## config.mk

```make
export PLATFORM = asap7
export DESIGN_NAME = exec_sequencer
export DESIGN_NICKNAME = d
export VERILOG_FILES = /design/src/rtl/exec_sequencer.sv
export SDC_FILE = /design/constraint.sdc
export NUM_CORES = 1
export LEC_CHECK = 0
export ABC_AREA = 1
export BUFFER_PORTS_ARGS = -buffer_cell BUFx4_ASAP7_75t_R
export CORE_ASPECT_RATIO = 1.25
export CORE_UTILIZATION = 44
export CORNER = TC
export CTS_CLUSTER_DIAMETER = 10
export DETAILED_ROUTE_END_ITERATION = 8
export SLEW_MARGIN = 20
export SYNTH_ARGS = -nofsm -noshare
export SYNTH_HDL_FRONTEND = slang
export SYNTH_SLANG_ARGS = --single-unit
```

## constraint.sdc

```tcl
# times in ps, capacitances in fF
create_clock -name CLK -period 905 [get_ports CLK]
set_input_delay 45.25 -clock CLK [delete_from_list [all_inputs] [get_ports CLK]]
set_output_delay 45.25 -clock CLK [all_outputs]
set_load 2 [all_outputs]
```

## src/rtl/exec_sequencer.sv

```systemverilog
`default_nettype none
// ============================================================================
// Module      : exec_sequencer
// Description : Two-phase instruction sequencer (register-write strobe, then
//               PC-advance strobe) with free run, single step and breakpoint.
// Revision    : 1.0 - initial release
// ============================================================================
module exec_sequencer #(
  parameter int PERIOD   = 50_000_000,
  parameter int PC_W     = 5,
  parameter int DEBOUNCE = 1_000_000,
  parameter int CNT_W    = 32
) (
  input  logic            CLK,
  input  logic            RST_N,
  input  logic            LOAD_DONE,
  input  logic            RUN_SW,
  input  logic            STEP_BTN,
  input  logic [2:0]      RATE_SEL,
  input  logic            BRK_EN,
  input  logic [PC_W-1:0] BRK_ADDR,
  input  logic [PC_W-1:0] PC,
  output logic            REG_WE_STB,
  output logic            PC_ADV_STB,
  output logic            HALTED,
  output logic [1:0]      STATE,
  output logic [15:0]     INSTR_CNT
);

  typedef enum logic [1:0] {
    S_IDLE   = 2'b00,
    S_EXEC_A = 2'b01,
    S_EXEC_B = 2'b10,
    S_HALT   = 2'b11
  } state_t;

  localparam logic [CNT_W-1:0]  c_PERIOD  = CNT_W'(PERIOD);
  localparam int                c_DB_W    = (DEBOUNCE > 1) ? $clog2(DEBOUNCE) : 1;
  localparam logic [c_DB_W-1:0] c_DB_LAST = c_DB_W'(DEBOUNCE - 1);

  // ---------------------------------------------------------------- step button
  logic              r_sync1;
  logic              r_sync2;
  logic              r_db_level;
  logic              r_press;
  logic [c_DB_W-1:0] r_db_cnt;

  always_ff @(posedge CLK or negedge RST_N) begin
    if (!RST_N) begin
      r_sync1    <= 1'b0;
      r_sync2    <= 1'b0;
      r_db_level <= 1'b0;
      r_press    <= 1'b0;
      r_db_cnt   <= '0;
    end else begin
      r_sync1 <= STEP_BTN;
      r_sync2 <= r_sync1;
      r_press <= 1'b0;
      if (r_sync2 == r_db_level) begin
        r_db_cnt <= '0;
      end else if (r_db_cnt == c_DB_LAST) begin
        // DEBOUNCE consecutive differing samples: accept the new level
        r_db_level <= r_sync2;
        r_db_cnt   <= '0;
        r_press    <= r_sync2;
      end else begin
        r_db_cnt <= r_db_cnt + 1'b1;
      end
    end
  end

  // ---------------------------------------------------------------- phase length
  logic [CNT_W-1:0] w_n_sel;

  always_comb begin
    w_n_sel = c_PERIOD >> RATE_SEL;
    if (w_n_sel == '0) w_n_sel = CNT_W'(1);
  end

  // ---------------------------------------------------------------- sequencer
  state_t           r_state;
  state_t           w_state_nxt;
  logic [CNT_W-1:0] r_cnt;
  logic [CNT_W-1:0] w_cnt_nxt;
  logic [CNT_W-1:0] r_n;
  logic [CNT_W-1:0] w_n_nxt;
  logic             r_skip;
  logic             w_skip_nxt;
  logic             r_step;
  logic             w_step_nxt;
  logic             w_enter;
  logic             w_done;
  logic             w_brk_hit;
  logic             w_we_nxt;
  logic             w_adv_nxt;
  logic             r_we;
  logic             r_adv;
  logic             r_halted;
  logic [15:0]      r_instr;

  always_comb begin
    w_state_nxt = r_state;
    w_cnt_nxt   = (&r_cnt) ? r_cnt : r_cnt + 1'b1;
    w_n_nxt     = r_n;
    w_skip_nxt  = r_skip;
    w_step_nxt  = r_step;
    w_enter     = 1'b0;
    w_done      = (r_cnt >= r_n);
    // r_cnt==1 marks the entry cycle of EXEC_A, when PC shows the new address
    w_brk_hit   = BRK_EN && (PC == BRK_ADDR) && !r_skip && (r_cnt == CNT_W'(1));

    case (r_state)
      S_IDLE: begin
        if (LOAD_DONE) begin
          w_state_nxt = RUN_SW ? S_EXEC_A : S_HALT;
          w_enter     = RUN_SW;
        end
      end
      S_EXEC_A: begin
        if (w_brk_hit) begin
          w_state_nxt = S_HALT;
        end else if (w_done) begin
          w_state_nxt = S_EXEC_B;
          w_enter     = 1'b1;
        end
      end
      S_EXEC_B: begin
        if (w_done) begin
          w_skip_nxt = 1'b0;
          w_step_nxt = 1'b0;
          if (RUN_SW && !r_step) begin
            w_state_nxt = S_EXEC_A;
            w_enter     = 1'b1;
          end else begin
            w_state_nxt = S_HALT;
          end
        end
      end
      default: begin
        if (r_press) begin
          w_skip_nxt  = 1'b1;
          w_step_nxt  = !RUN_SW;
          w_state_nxt = S_EXEC_A;
          w_enter     = 1'b1;
        end
      end
    endcase

    if (w_enter) begin
      w_cnt_nxt = CNT_W'(1);
      w_n_nxt   = w_n_sel;
    end

    if (!LOAD_DONE) begin
      w_state_nxt = S_IDLE;
      w_skip_nxt  = 1'b0;
      w_step_nxt  = 1'b0;
    end

    if (w_state_nxt == S_IDLE || w_state_nxt == S_HALT) w_cnt_nxt = '0;

    w_we_nxt  = (w_state_nxt == S_EXEC_A) && (w_cnt_nxt == w_n_nxt);
    w_adv_nxt = (w_state_nxt == S_EXEC_B) && (w_cnt_nxt == w_n_nxt);
  end

  always_ff @(posedge CLK or negedge RST_N) begin
    if (!RST_N) begin
      r_state  <= S_IDLE;
      r_cnt    <= '0;
      r_n      <= '0;
      r_skip   <= 1'b0;
      r_step   <= 1'b0;
      r_we     <= 1'b0;
      r_adv    <= 1'b0;
      r_halted <= 1'b0;
      r_instr  <= '0;
    end else begin
      r_state  <= w_state_nxt;
      r_cnt    <= w_cnt_nxt;
      r_n      <= w_n_nxt;
      r_skip   <= w_skip_nxt;
      r_step   <= w_step_nxt;
      r_we     <= w_we_nxt;
      r_adv    <= w_adv_nxt;
      r_halted <= (w_state_nxt == S_HALT);
      if (w_adv_nxt) r_instr <= r_instr + 16'd1;
    end
  end

  assign REG_WE_STB = r_we;
  assign PC_ADV_STB = r_adv;
  assign HALTED     = r_halted;
  assign STATE      = r_state;
  assign INSTR_CNT  = r_instr;

endmodule
`default_nettype wire

```

Word-level counts from Yosys, hierarchy flattened
Cells that the tools add are included.
{"block": "totals", "in_bits": 19, "mem_bits_ro": 0, "mem_bits_rw": 0, "ff_bits": 111, "out_inout_bits": 21, "latchBits": 0, "n_memories": 0}
{"block": "classes", "eq_ne": 13, "bitwise": 1, "add_sub_neg": 3, "order_cmp": 1, "mul": 0, "reduce_logical": 17, "n_shift": 1, "mux": 31, "n_div": 0}
{"operator": "32-bit two-way mux", "n": 5}
{"operator": "20-bit two-way mux", "n": 2}
{"operator": "32-bit by 1-bit adder with 32-bit output (second input constant)", "n": 1}
{"operator": "32-bit by 1-bit equality test with 1-bit output (second input constant)", "n": 1}
{"operator": "32-bit equality test", "n": 1}
{"operator": "32-bit >= comparator", "n": 1}
{"operator": "32-bit logical NOT", "n": 1}
{"operator": "32-bit AND reduction", "n": 1}
{"operator": "26-bit by 3-bit right shift with 32-bit output (first input constant)", "n": 1}
{"operator": "20-bit by 1-bit adder with 20-bit output (second input constant)", "n": 1}
{"operator": "20-bit equality test (second input constant)", "n": 1}
{"operator": "16-bit by 1-bit adder with 16-bit output (second input constant)", "n": 1}
{"operator": "2-bit two-way mux", "n": 7}
{"operator": "1-bit two-way mux", "n": 13}
{"operator": "2-bit equality test (second input constant)", "n": 3}
{"operator": "1-bit logical AND", "n": 6}
{"operator": "2-bit case mux with 3 select lines", "n": 1}
{"operator": "5-bit equality test", "n": 1}
{"operator": "2-bit by 1-bit equality test with 1-bit output (second input constant)", "n": 2}
{"operator": "2-bit logical NOT", "n": 2}
{"operator": "1-bit case mux with 2 select lines", "n": 2}
{"operator": "1-bit logical NOT", "n": 3}
{"operator": "3-bit by 1-bit inequality test with 1-bit output (second input constant)", "n": 1}
{"operator": "3-bit inequality test (second input constant)", "n": 1}
{"operator": "other kinds (8)", "n": 8}

Longest topological paths before layout
Gate-level depths: netlist of run 1.
{"block": "depth", "word_depth": 12, "mapped_depth": 26}

Worst setup path before layout of run 1
OpenSTA, ideal clock, no wires.
{"block": "synth_path", "kind": "reg-to-reg", "from": "register r_cnt[29]", "to": "register r_instr[13], in the netlist INSTR_CNT[13]", "path_buffers": 1, "arrival_time_ps": 591.8, "setup_ps": 8.3, "synth_period_minus_slack_ps": 600.1, "t_required_ps": 896.7, "stages_incl_launch_ff": 24, "path_slack_ps": 304.9, "path_cell_list": "DFFASRHQNx1 INVx2 NAND2x1 NAND2x1 NOR2x1 NAND2x2 NOR2x2 AOI21x1 OAI21x1 AOI21x1 INVx2 NAND2x2 INVx2 OAI21x1 NOR2x2 XOR2x2 NOR2x1 NAND2x1 NOR2x1 NAND2x2 NOR2x2 BUFx6f NAND2x1 AOI21x1"}
{"block": "synth_between", "elab_chain_len": 10, "elab_cells_between_ends": 24, "classes_between": "1 x add/sub; 1 x order compare; 4 x eq/ne; 13 x mux; 5 x reduce/logical"}
{"item": "from (decl)", "line": "83", "rtl": "logic [CNT_W-1:0] r_cnt;"}
{"item": "from (signal assigned)", "line": "179", "rtl": "r_cnt <= w_cnt_nxt;"}
{"item": "32-bit >= comparator or 32-bit by 1-bit equality test with 1-bit output (tied branches)", "line": "108, 110"}
{"item": "2-bit two-way mux or 1-bit logical AND (tied branches)", "line": "122, 110"}
{"item": "2-bit two-way mux", "line": "120", "rtl": "if (w_brk_hit) begin"}
{"item": "2-bit case mux with 3 select lines", "line": "112", "rtl": "case (r_state)"}
{"item": "2-bit two-way mux", "line": "154", "rtl": "if (!LOAD_DONE) begin"}
{"item": "2-bit equality test or 2-bit logical NOT (tied branches)", "line": "160", "rtl": "if (w_state_nxt == S_IDLE || w_state_nxt == S_HALT) w_cnt_nxt = '0;"}
{"item": "1-bit logical OR", "line": "160"}
{"item": "32-bit two-way mux *", "line": "160"}
{"item": "net w_cnt_nxt[16]", "line": "84", "rtl": "logic [CNT_W-1:0] w_cnt_nxt;"}
{"item": "32-bit equality test *", "line": "163", "rtl": "w_adv_nxt = (w_state_nxt == S_EXEC_B) && (w_cnt_nxt == w_n_nxt);"}
{"item": "1-bit logical AND *", "line": "163"}
{"item": "to (signal assigned)", "line": "186", "rtl": "if (w_adv_nxt) r_instr <= r_instr + 16'd1;"}
{"item": "to (decl)", "line": "99", "rtl": "logic [15:0] r_instr;"}
Mark *: on every way through the listed nets, which the timed path passes. The rest lies on a longest branch.
A chain may end at the register's enable or synchronous reset.

Worst setup path after layout of run 1
{"block": "layout_path", "from": "register r_cnt[17]", "to": "register r_we, in the netlist REG_WE_STB"}
{"block": "layout_between", "elab_chain_len": 10, "elab_cells_between_ends": 24, "classes_between": "1 x add/sub; 1 x order compare; 4 x eq/ne; 13 x mux; 5 x reduce/logical"}
{"item": "32-bit >= comparator or 32-bit by 1-bit equality test with 1-bit output (tied branches)", "line": "108, 110"}
{"item": "2-bit two-way mux or 1-bit logical AND (tied branches)", "line": "122, 110"}
{"item": "2-bit two-way mux", "line": "120"}
{"item": "2-bit case mux with 3 select lines", "line": "112"}
{"item": "2-bit two-way mux", "line": "154"}
{"item": "2-bit equality test or 2-bit logical NOT (tied branches)", "line": "160"}
{"item": "1-bit logical OR", "line": "160"}
{"item": "32-bit two-way mux", "line": "160"}
{"item": "32-bit equality test", "line": "162", "rtl": "w_we_nxt = (w_state_nxt == S_EXEC_A) && (w_cnt_nxt == w_n_nxt);"}
{"item": "1-bit logical AND *", "line": "162"}
{"item": "net w_we_nxt", "line": "94", "rtl": "logic w_we_nxt;"}
{"item": "to (signal assigned)", "line": "183", "rtl": "r_we <= w_we_nxt;"}
{"item": "to (decl)", "line": "96", "rtl": "logic r_we;"}
Marked as above.

==> flow_metrics.py, run 1 <==
metrics = {
    "status": {
        "status": "finished, final reports clean",
    },
    "sta": {
        "tns_ps": 0,
        "period_needed_ps": 745.5,
        "fin_crit_sh_pct": 82.37,
        "final-hold-violation-count": 0,
        "finalSetupViolations": 0,
        "hold-worst-slack_ps": 7.358,
        "rsz0062_at_grt": "false",
        "maxSlewViolCount": 0,
        "worst_slew_pin_slew_ps": 238.8,
        "fin_worst_skew_ps": 6.878,
        "fmax_mhz": 1341,
        "relSlewSlack_pct": 25.39,
    },
    "finish": {
        "final_nets": 1447,
        "stdcell_count": 1587,
        "drive_gt1_share_pct": 18.07,
        "fillers": 1939,
        "design_area_sq_um": 168.2,
        "antenna_cells": 0,
        "seq_area_sq_um": 42.08,
        "multi_input_area_sq_um": 99.76,
        "syn_to_final_growth_pct": 8.068,
    },
    "global_route": {
        "grt_pass1_wl_mm": 5.009,
        "grt_pass1_vias": 9458,
        "grt_use_total_pct": 9.206,
        "grt_overflow": 0,
        "grt_max_degree": 73,
    },
    "yosys": {
        "synthTopCellsByArea": "DFFASRHQNx1, NAND2x1, XOR2x2",
        "ys_ff_latch": 111,
        "ys_seq_area_share_pct": 27.04,
        "ys.flop_type": "DFFASRHQNx1",
        "syn_inst": 1298,
        "syn_area_per_cell_sq_um": 0.1199,
        "netlist_area_sq_um": 155.6,
        "yosysTopAreaCell": "DFFASRHQNx1",
        "yosysTopAreaCellShare_pct": 27.04,
        "synth_cell_types": 35,
        "synth_common_cells": "NAND2x1, INVx1, NOR2x1",
        "yosys_warnings": 1,
        "yosysMostFrequentCell": "NAND2x1",
        "async_flop_share_pct": 100.0,
    },
    "pwr": {
        "total_power_mw": 0.4334,
        "vdd_ir_drop_max_mv": 0.8961,
        "leakage_nw": 127.1,
        "power_density_nw_per_um2": 2577,
    },
    "worst_setup_path": {
        "start_kind": "flop",
        "worstPathMaxFanout": 24,
        "cp.arrival_ps": 801,
        "cp.required_ps": 961,
        "worst-setup-path-type": "flop to flop",
        "endpoint_kind": "flop",
    },
    "place": {
        "place_congestion": 0.5753,
        "io_buffers": 39,
        "place_inst": 1566,
        "place_area_sq_um": 165.9,
        "dp_hpwl_mm": 2.583,
    },
    "clocking": {
        "clock_sinks": 111,
        "cts_buffers": 9,
        "clock_latency_ps": 73,
        "cts_tree": "built",
        "clk_pin_slew_ps": 36,
        "cts_max_level": 3,
        "cts_buffer_depth": 2,
        "clockRootBuffer": "BUFx4",
    },
    "routing": {
        "remaining_drc_errors": 0,
        "drt-initial-drc-count": 145,
        "routed_wirelength_mm": 3.256,
        "vias": 10320,
        "routedWlPerCell_um": 2.052,
        "antenna_left": 0,
        "vias_per_cell": 6.500,
        "dr.pass1.iters": 2,
    },
    "floorplanning": {
        "die_w_um": 18.82,
        "die_h_um": 23.02,
        "die-area_sq_um": 433.3,
        "ios": 40,
        "core_area_sq_um": 348.0,
        "initial_core_util_pct": 44.71,
        "num_rows": 77,
    },
    "run": {
        "drv_cap": 0,
    },
    "min_path": {
        "hold_class": "primary input to async pin",
    },
}
[placed cells by master (no fill, tap or decap), types with 5 or more instances in the layout]
master         n
NAND2x1      299
INVx1        216
NOR2x1       149
DFFASRHQNx1  111
TIEHIx1      111
XOR2x2        97
AOI21x1       74
NAND3x1       56
OAI21x1       55
BUFx4         48
AND2x2        41
AND3x1        36
AO21x1        26
XNOR2x2       22
AND4x1        13
NOR3x1        13
NOR2x2         8
NAND2x2        8
OA21x2         7
INVx2          7
BUFx2          5
[critical path, stage by stage, from the launching register on]
cell and delay (ps):
DFFASRHQNx1 97, INVx1 31, NOR2x1 23, NOR3x1 19, NAND2x1 12, NOR2x1 21
NAND2x2 16, OAI21x1 25, AOI21x1 20, OAI21x1 108, BUFx6f 63, AOI21x1 18
NAND2x1 36, XNOR2x2 49, NOR2x1 14, NAND2x1 11, NOR2x1 20, NAND2x2 31
NOR2x2 51, AND3x1 38
[what timing repair did]
item                                   in CTS  in global routing
resized for setup                           0                  0
setup buffers                               0                  0
hold buffers                                4                  1
endpoints found under the hold margin       3                  1
setup endpoints to repair                   0                  0
[sequential cells by signal, summed over array words and instances, names as in the netlist]
name,cells
r_cnt,32
r_n,32
r_db_cnt,20
INSTR_CNT,16
STATE,2
HALTED,1
PC_ADV_STB,1
REG_WE_STB,1
r_db_level,1
r_press,1
r_skip,1
r_step,1
r_sync1,1
r_sync2,1
[area by class of cell]
class	count	area share [%]
tie cells	111	2.887
well taps	154	2.671
inverters	223	5.861
clock buffers	10	0.6503
multi-input cells	921	59.33
flip-flops and latches	111	25.02
repair buffers	51	3.087
clock inverters	6	0.4942
[power by group]
group	switching, mW	total (mW)	internal, mW
registers	0.0176	0.127	0.110
clock network	0.0553	0.0814	0.0261
logic	0.136	0.225	0.0889
total	0.209	0.433	0.225
[routing by layer]
metal	up-vias	routed length [um]	GRT usage [%]	part of all wire [%]
M6	0	0	0	0
M1	4108	-	-	-
M3	337	1746	20.38	54
M4	31	155	1.606	4.8
M7	-	0	0	0
M5	0	41	1.685	1.3
M2	5839	1313	20.71	40
[path summary, 6_finish.rpt]
check,start,endpoint,slack (ps),depth (start not counted)
min in group CLK,STEP_BTN,r_sync1,10,3
max in group asynchronous,RST_N,r_n[29],741,3
setup reg to reg,r_cnt[17],REG_WE_STB,160,19
hold / removal,RST_N,r_n[12],7,2
hold reg to reg,r_sync1,r_sync2,47,1
setup / recovery,r_cnt[17],REG_WE_STB,160,19
[cells by family after synthesis]
family                    share of synthesized area (%)
xor gates and xnor gates                          12.27
AOI/OAI and AO/OA                                 11.97
and+or+nand+nor                                   39.88
buffers and inverters                             8.817
DFF                                               27.04
other                                           0.02811
[through the flow]
step	worst slack [ps]	util, %
final	159.5	48.32
after global routing	132.2	48.32
after CTS	165.0	48.29
after detailed placement	172.3	47.66
after global placement	174.9	47.66
after floorplan	304.9	-
Power figures use the tool's default switching activity.
==> run 2: changes to the inputs <==
--- a/config.mk
+++ b/config.mk
@@ -5,7 +5,7 @@
 export SDC_FILE = /design/constraint.sdc
 export NUM_CORES = 1
 export LEC_CHECK = 0
-export ABC_AREA = 1
+export ABC_AREA = 0
 export BUFFER_PORTS_ARGS = -buffer_cell BUFx4_ASAP7_75t_R
 export CORE_ASPECT_RATIO = 1.25
 export CORE_UTILIZATION = 44
==> constraint.sdc (replaced) <==
# times in ps, capacitances in fF
create_clock -name CLK -period 780 [get_ports CLK]
set_input_delay 39 -clock CLK [delete_from_list [all_inputs] [get_ports CLK]]
set_output_delay 39 -clock CLK [all_outputs]
set_load 2 [all_outputs]
==> flow_metrics.py, run 2 <==
metrics = {
    "sta": {
        "relSlewSlack_pct": 59.57,
        "fmax_mhz": 1299,
        "rsz0062_at_grt": "false",
        "maxSlewViolCount": 0,
        "final-hold-violation-count": 0,
        "period_needed_ps": 770.0,
        "worst_slew_pin_slew_ps": 129.4,
        "fin_worst_skew_ps": 7.312,
        "tns_ps": 0,
        "fin_crit_sh_pct": 98.71,
        "finalSetupViolations": 0,
    },
    "yosys": {
        "yosysMostFrequentCell": "DFFASRHQNx1",
        "ys_ff_latch": 111,
        "synth_cell_types": 45,
        "yosysTopAreaCellShare_pct": 39.75,
        "synthTopCellsByArea": "DFFASRHQNx1, XNOR2x2, NAND2x1",
        "syn_inst": 744,
        "ys_seq_area_share_pct": 39.75,
        "yosys_warnings": 1,
        "netlist_area_sq_um": 105.9,
        "yosysTopAreaCell": "DFFASRHQNx1",
        "ys.flop_type": "DFFASRHQNx1",
        "syn_area_per_cell_sq_um": 0.1423,
        "synth_common_cells": "DFFASRHQNx1, INVx1, XNOR2x2",
        "async_flop_share_pct": 100.0,
    },
    "floorplanning": {
        "die_w_um": 15.87,
        "die-area_sq_um": 307.0,
        "core_area_sq_um": 235.1,
        "num_rows": 63,
        "initial_core_util_pct": 45.02,
        "ios": 40,
        "die_h_um": 19.34,
    },
    "global_route": {
        "grt_use_total_pct": 9.839,
        "grt_pass1_vias": 6829,
        "grt_max_degree": 66,
        "grt_overflow": 0,
        "grt_pass1_wl_mm": 3.729,
    },
    "routing": {
        "drt-initial-drc-count": 239,
        "remaining_drc_errors": 0,
        "vias": 7632,
        "dr.pass1.iters": 6,
        "vias_per_cell": 7.417,
        "routed_wirelength_mm": 2.442,
        "antenna_left": 0,
        "routedWlPerCell_um": 2.373,
    },
    "pwr": {
        "leakage_nw": 92.28,
        "vdd_ir_drop_max_mv": 0.9790,
        "power_density_nw_per_um2": 3211,
    },
    "clocking": {
        "cts_max_level": 3,
        "cts_buffer_depth": 2,
        "clock_latency_ps": 72,
        "clock_sinks": 111,
        "clockRootBuffer": "BUFx4",
        "clk_pin_slew_ps": 35,
        "cts_tree": "built",
        "cts_buffers": 9,
    },
    "worst_setup_path": {
        "start_kind": "flop",
        "worst-setup-path-type": "flop to flop",
        "cp.required_ps": 833,
        "cp_cell_sequence": "XNOR2x1 -> OA211x2 -> AO221x1 -> AO221x1 -> OR4x1 -> OA211x2 -> AOI22x1 -> BUFx4 -> NAND3x1 -> AO33x2 -> OR5x1 -> OR5x1 -> OR5x2 -> OR5x1 -> XNOR2x2",
        "slowest_delay_ps": 83,
        "critPathTopFamily": "simple AND/OR/NAND/NOR gates",
        "worstPathMaxFanout": 30,
        "cp.arrival_ps": 823,
        "endpoint_kind": "flop",
        "cp_slowest_cell": "DFFASRHQNx1",
        "critPathBufInv": 1,
        "cp_common_cell": "OR5x1",
    },
    "finish": {
        "final_nets": 917,
        "drive_gt1_share_pct": 29.46,
        "syn_to_final_growth_pct": 13.50,
        "layout_common_cells": "DFFASRHQNx1, TIEHIx1, INVx1",
        "reg_top3": "r_cnt (32), r_n (32), r_db_cnt (20)",
        "design_area_sq_um": 120.2,
        "finish.utilization_pct": 51.10,
        "stdcell_count": 1029,
        "antenna_cells": 0,
    },
    "place": {
        "io_buffers": 39,
        "place_area_sq_um": 116.8,
        "dp_hpwl_mm": 1.879,
        "place_congestion": 0.6253,
        "place_inst": 998,
    },
    "status": {
        "status": "finished, final reports clean",
    },
    "min_path": {
        "hold_class": "primary input to flop",
    },
    "run": {
        "drv_cap": 0,
    },
}
[run 2: per-stage QoR]
| step | worst slack [ps] | total power, mW | hold slack, ps |
|---|---|---|---|
| after floorplan | 93.35 | 0.2710 | 17.84 |
| after global placement | 34.24 | 0.2978 | 47.59 |
| after detailed placement | 28.79 | 0.2991 | 49.17 |
| after CTS | 19.84 | 0.3857 | 2.973 |
| after global routing | 0.08149 | 0.3991 | 0.9871 |
| final | 10.05 | 0.3858 | 6.453 |
[run 2: cells by family (layout without fill, tap and decap cells)]
| family | Yosys count | in the layout | synth area share, % |
|---|---|---|---|
| DFF | 111 | 111 | 39.75 |
| xor gates and xnor gates | 85 | 85 | 13.07 |
| adders and majority gates | 1 | 1 | 0.1239 |
| and+or+nand+nor | 276 | 276 | 24.42 |
| AOI/OAI and AO/OA | 140 | 140 | 15.88 |
| other | 1 | 111 | 0.04132 |
| buffers and inverters | 130 | 179 | 6.721 |
[run 2: routing by layer]
| metal | wire [um] | up-vias | global-route usage, % |
|---|---|---|---|
| M7 | 0 | - | 0 |
| M6 | 0 | 0 | 0 |
| M5 | 74 | 0 | 3.210 |
| M4 | 216 | 54 | 2.041 |
| M3 | 1277 | 513 | 20.73 |
| M2 | 873 | 4323 | 22.01 |
| M1 | - | 2742 | - |
[run 2: worst reg2reg max path: cells and delay by family (launching register included)]
family / cells / stage delay, ps
xor+xnor: 2 / 60
simple gates: 6 / 317
flops: 1 / 83
compound gates: 6 / 238
buf+inv: 1 / 54
[run 2: path summary, 6_finish.rpt]
kind	startpoint	end	slack, ps	depth (start not counted)
max	r_cnt[26]	INSTR_CNT[14]	10	15
min reg2reg	r_sync1	r_sync2	47	1
max in group asynchronous	RST_N	r_press	607	6
max reg2reg	r_cnt[26]	INSTR_CNT[14]	10	15
min in group asynchronous	RST_N	r_n[31]	13	3
min	STEP_BTN	r_sync1	6	3
[run 2: power by group]
group,internal [mW],switching (mW),total [mW]
Combinational,0.0717,0.0709,0.143
Clock,0.0306,0.0573,0.0879
Sequential,0.133,0.0219,0.155
Total,0.236,0.150,0.386
[run 2: layout make-up]
cell class / count / area, sq um
repair buffers: 71 / 7.290
multi-input cells: 502 / 56.63
fillers: 1224 / 115.0
clock inverters: 4 / 0.3645
flip-flops and latches: 111 / 42.08
well taps: 126 / 3.674
clock buffers: 12 / 1.239
tie cells: 111 / 4.855
inverters: 92 / 4.024
[run 2: timing repair]
item                                    CTS  global route
hold buffers                              6             0
setup buffers                             0             7
endpoints found under the hold margin    48             0
gates resized for setup                   0             1
endpoints found under the setup margin    0             4
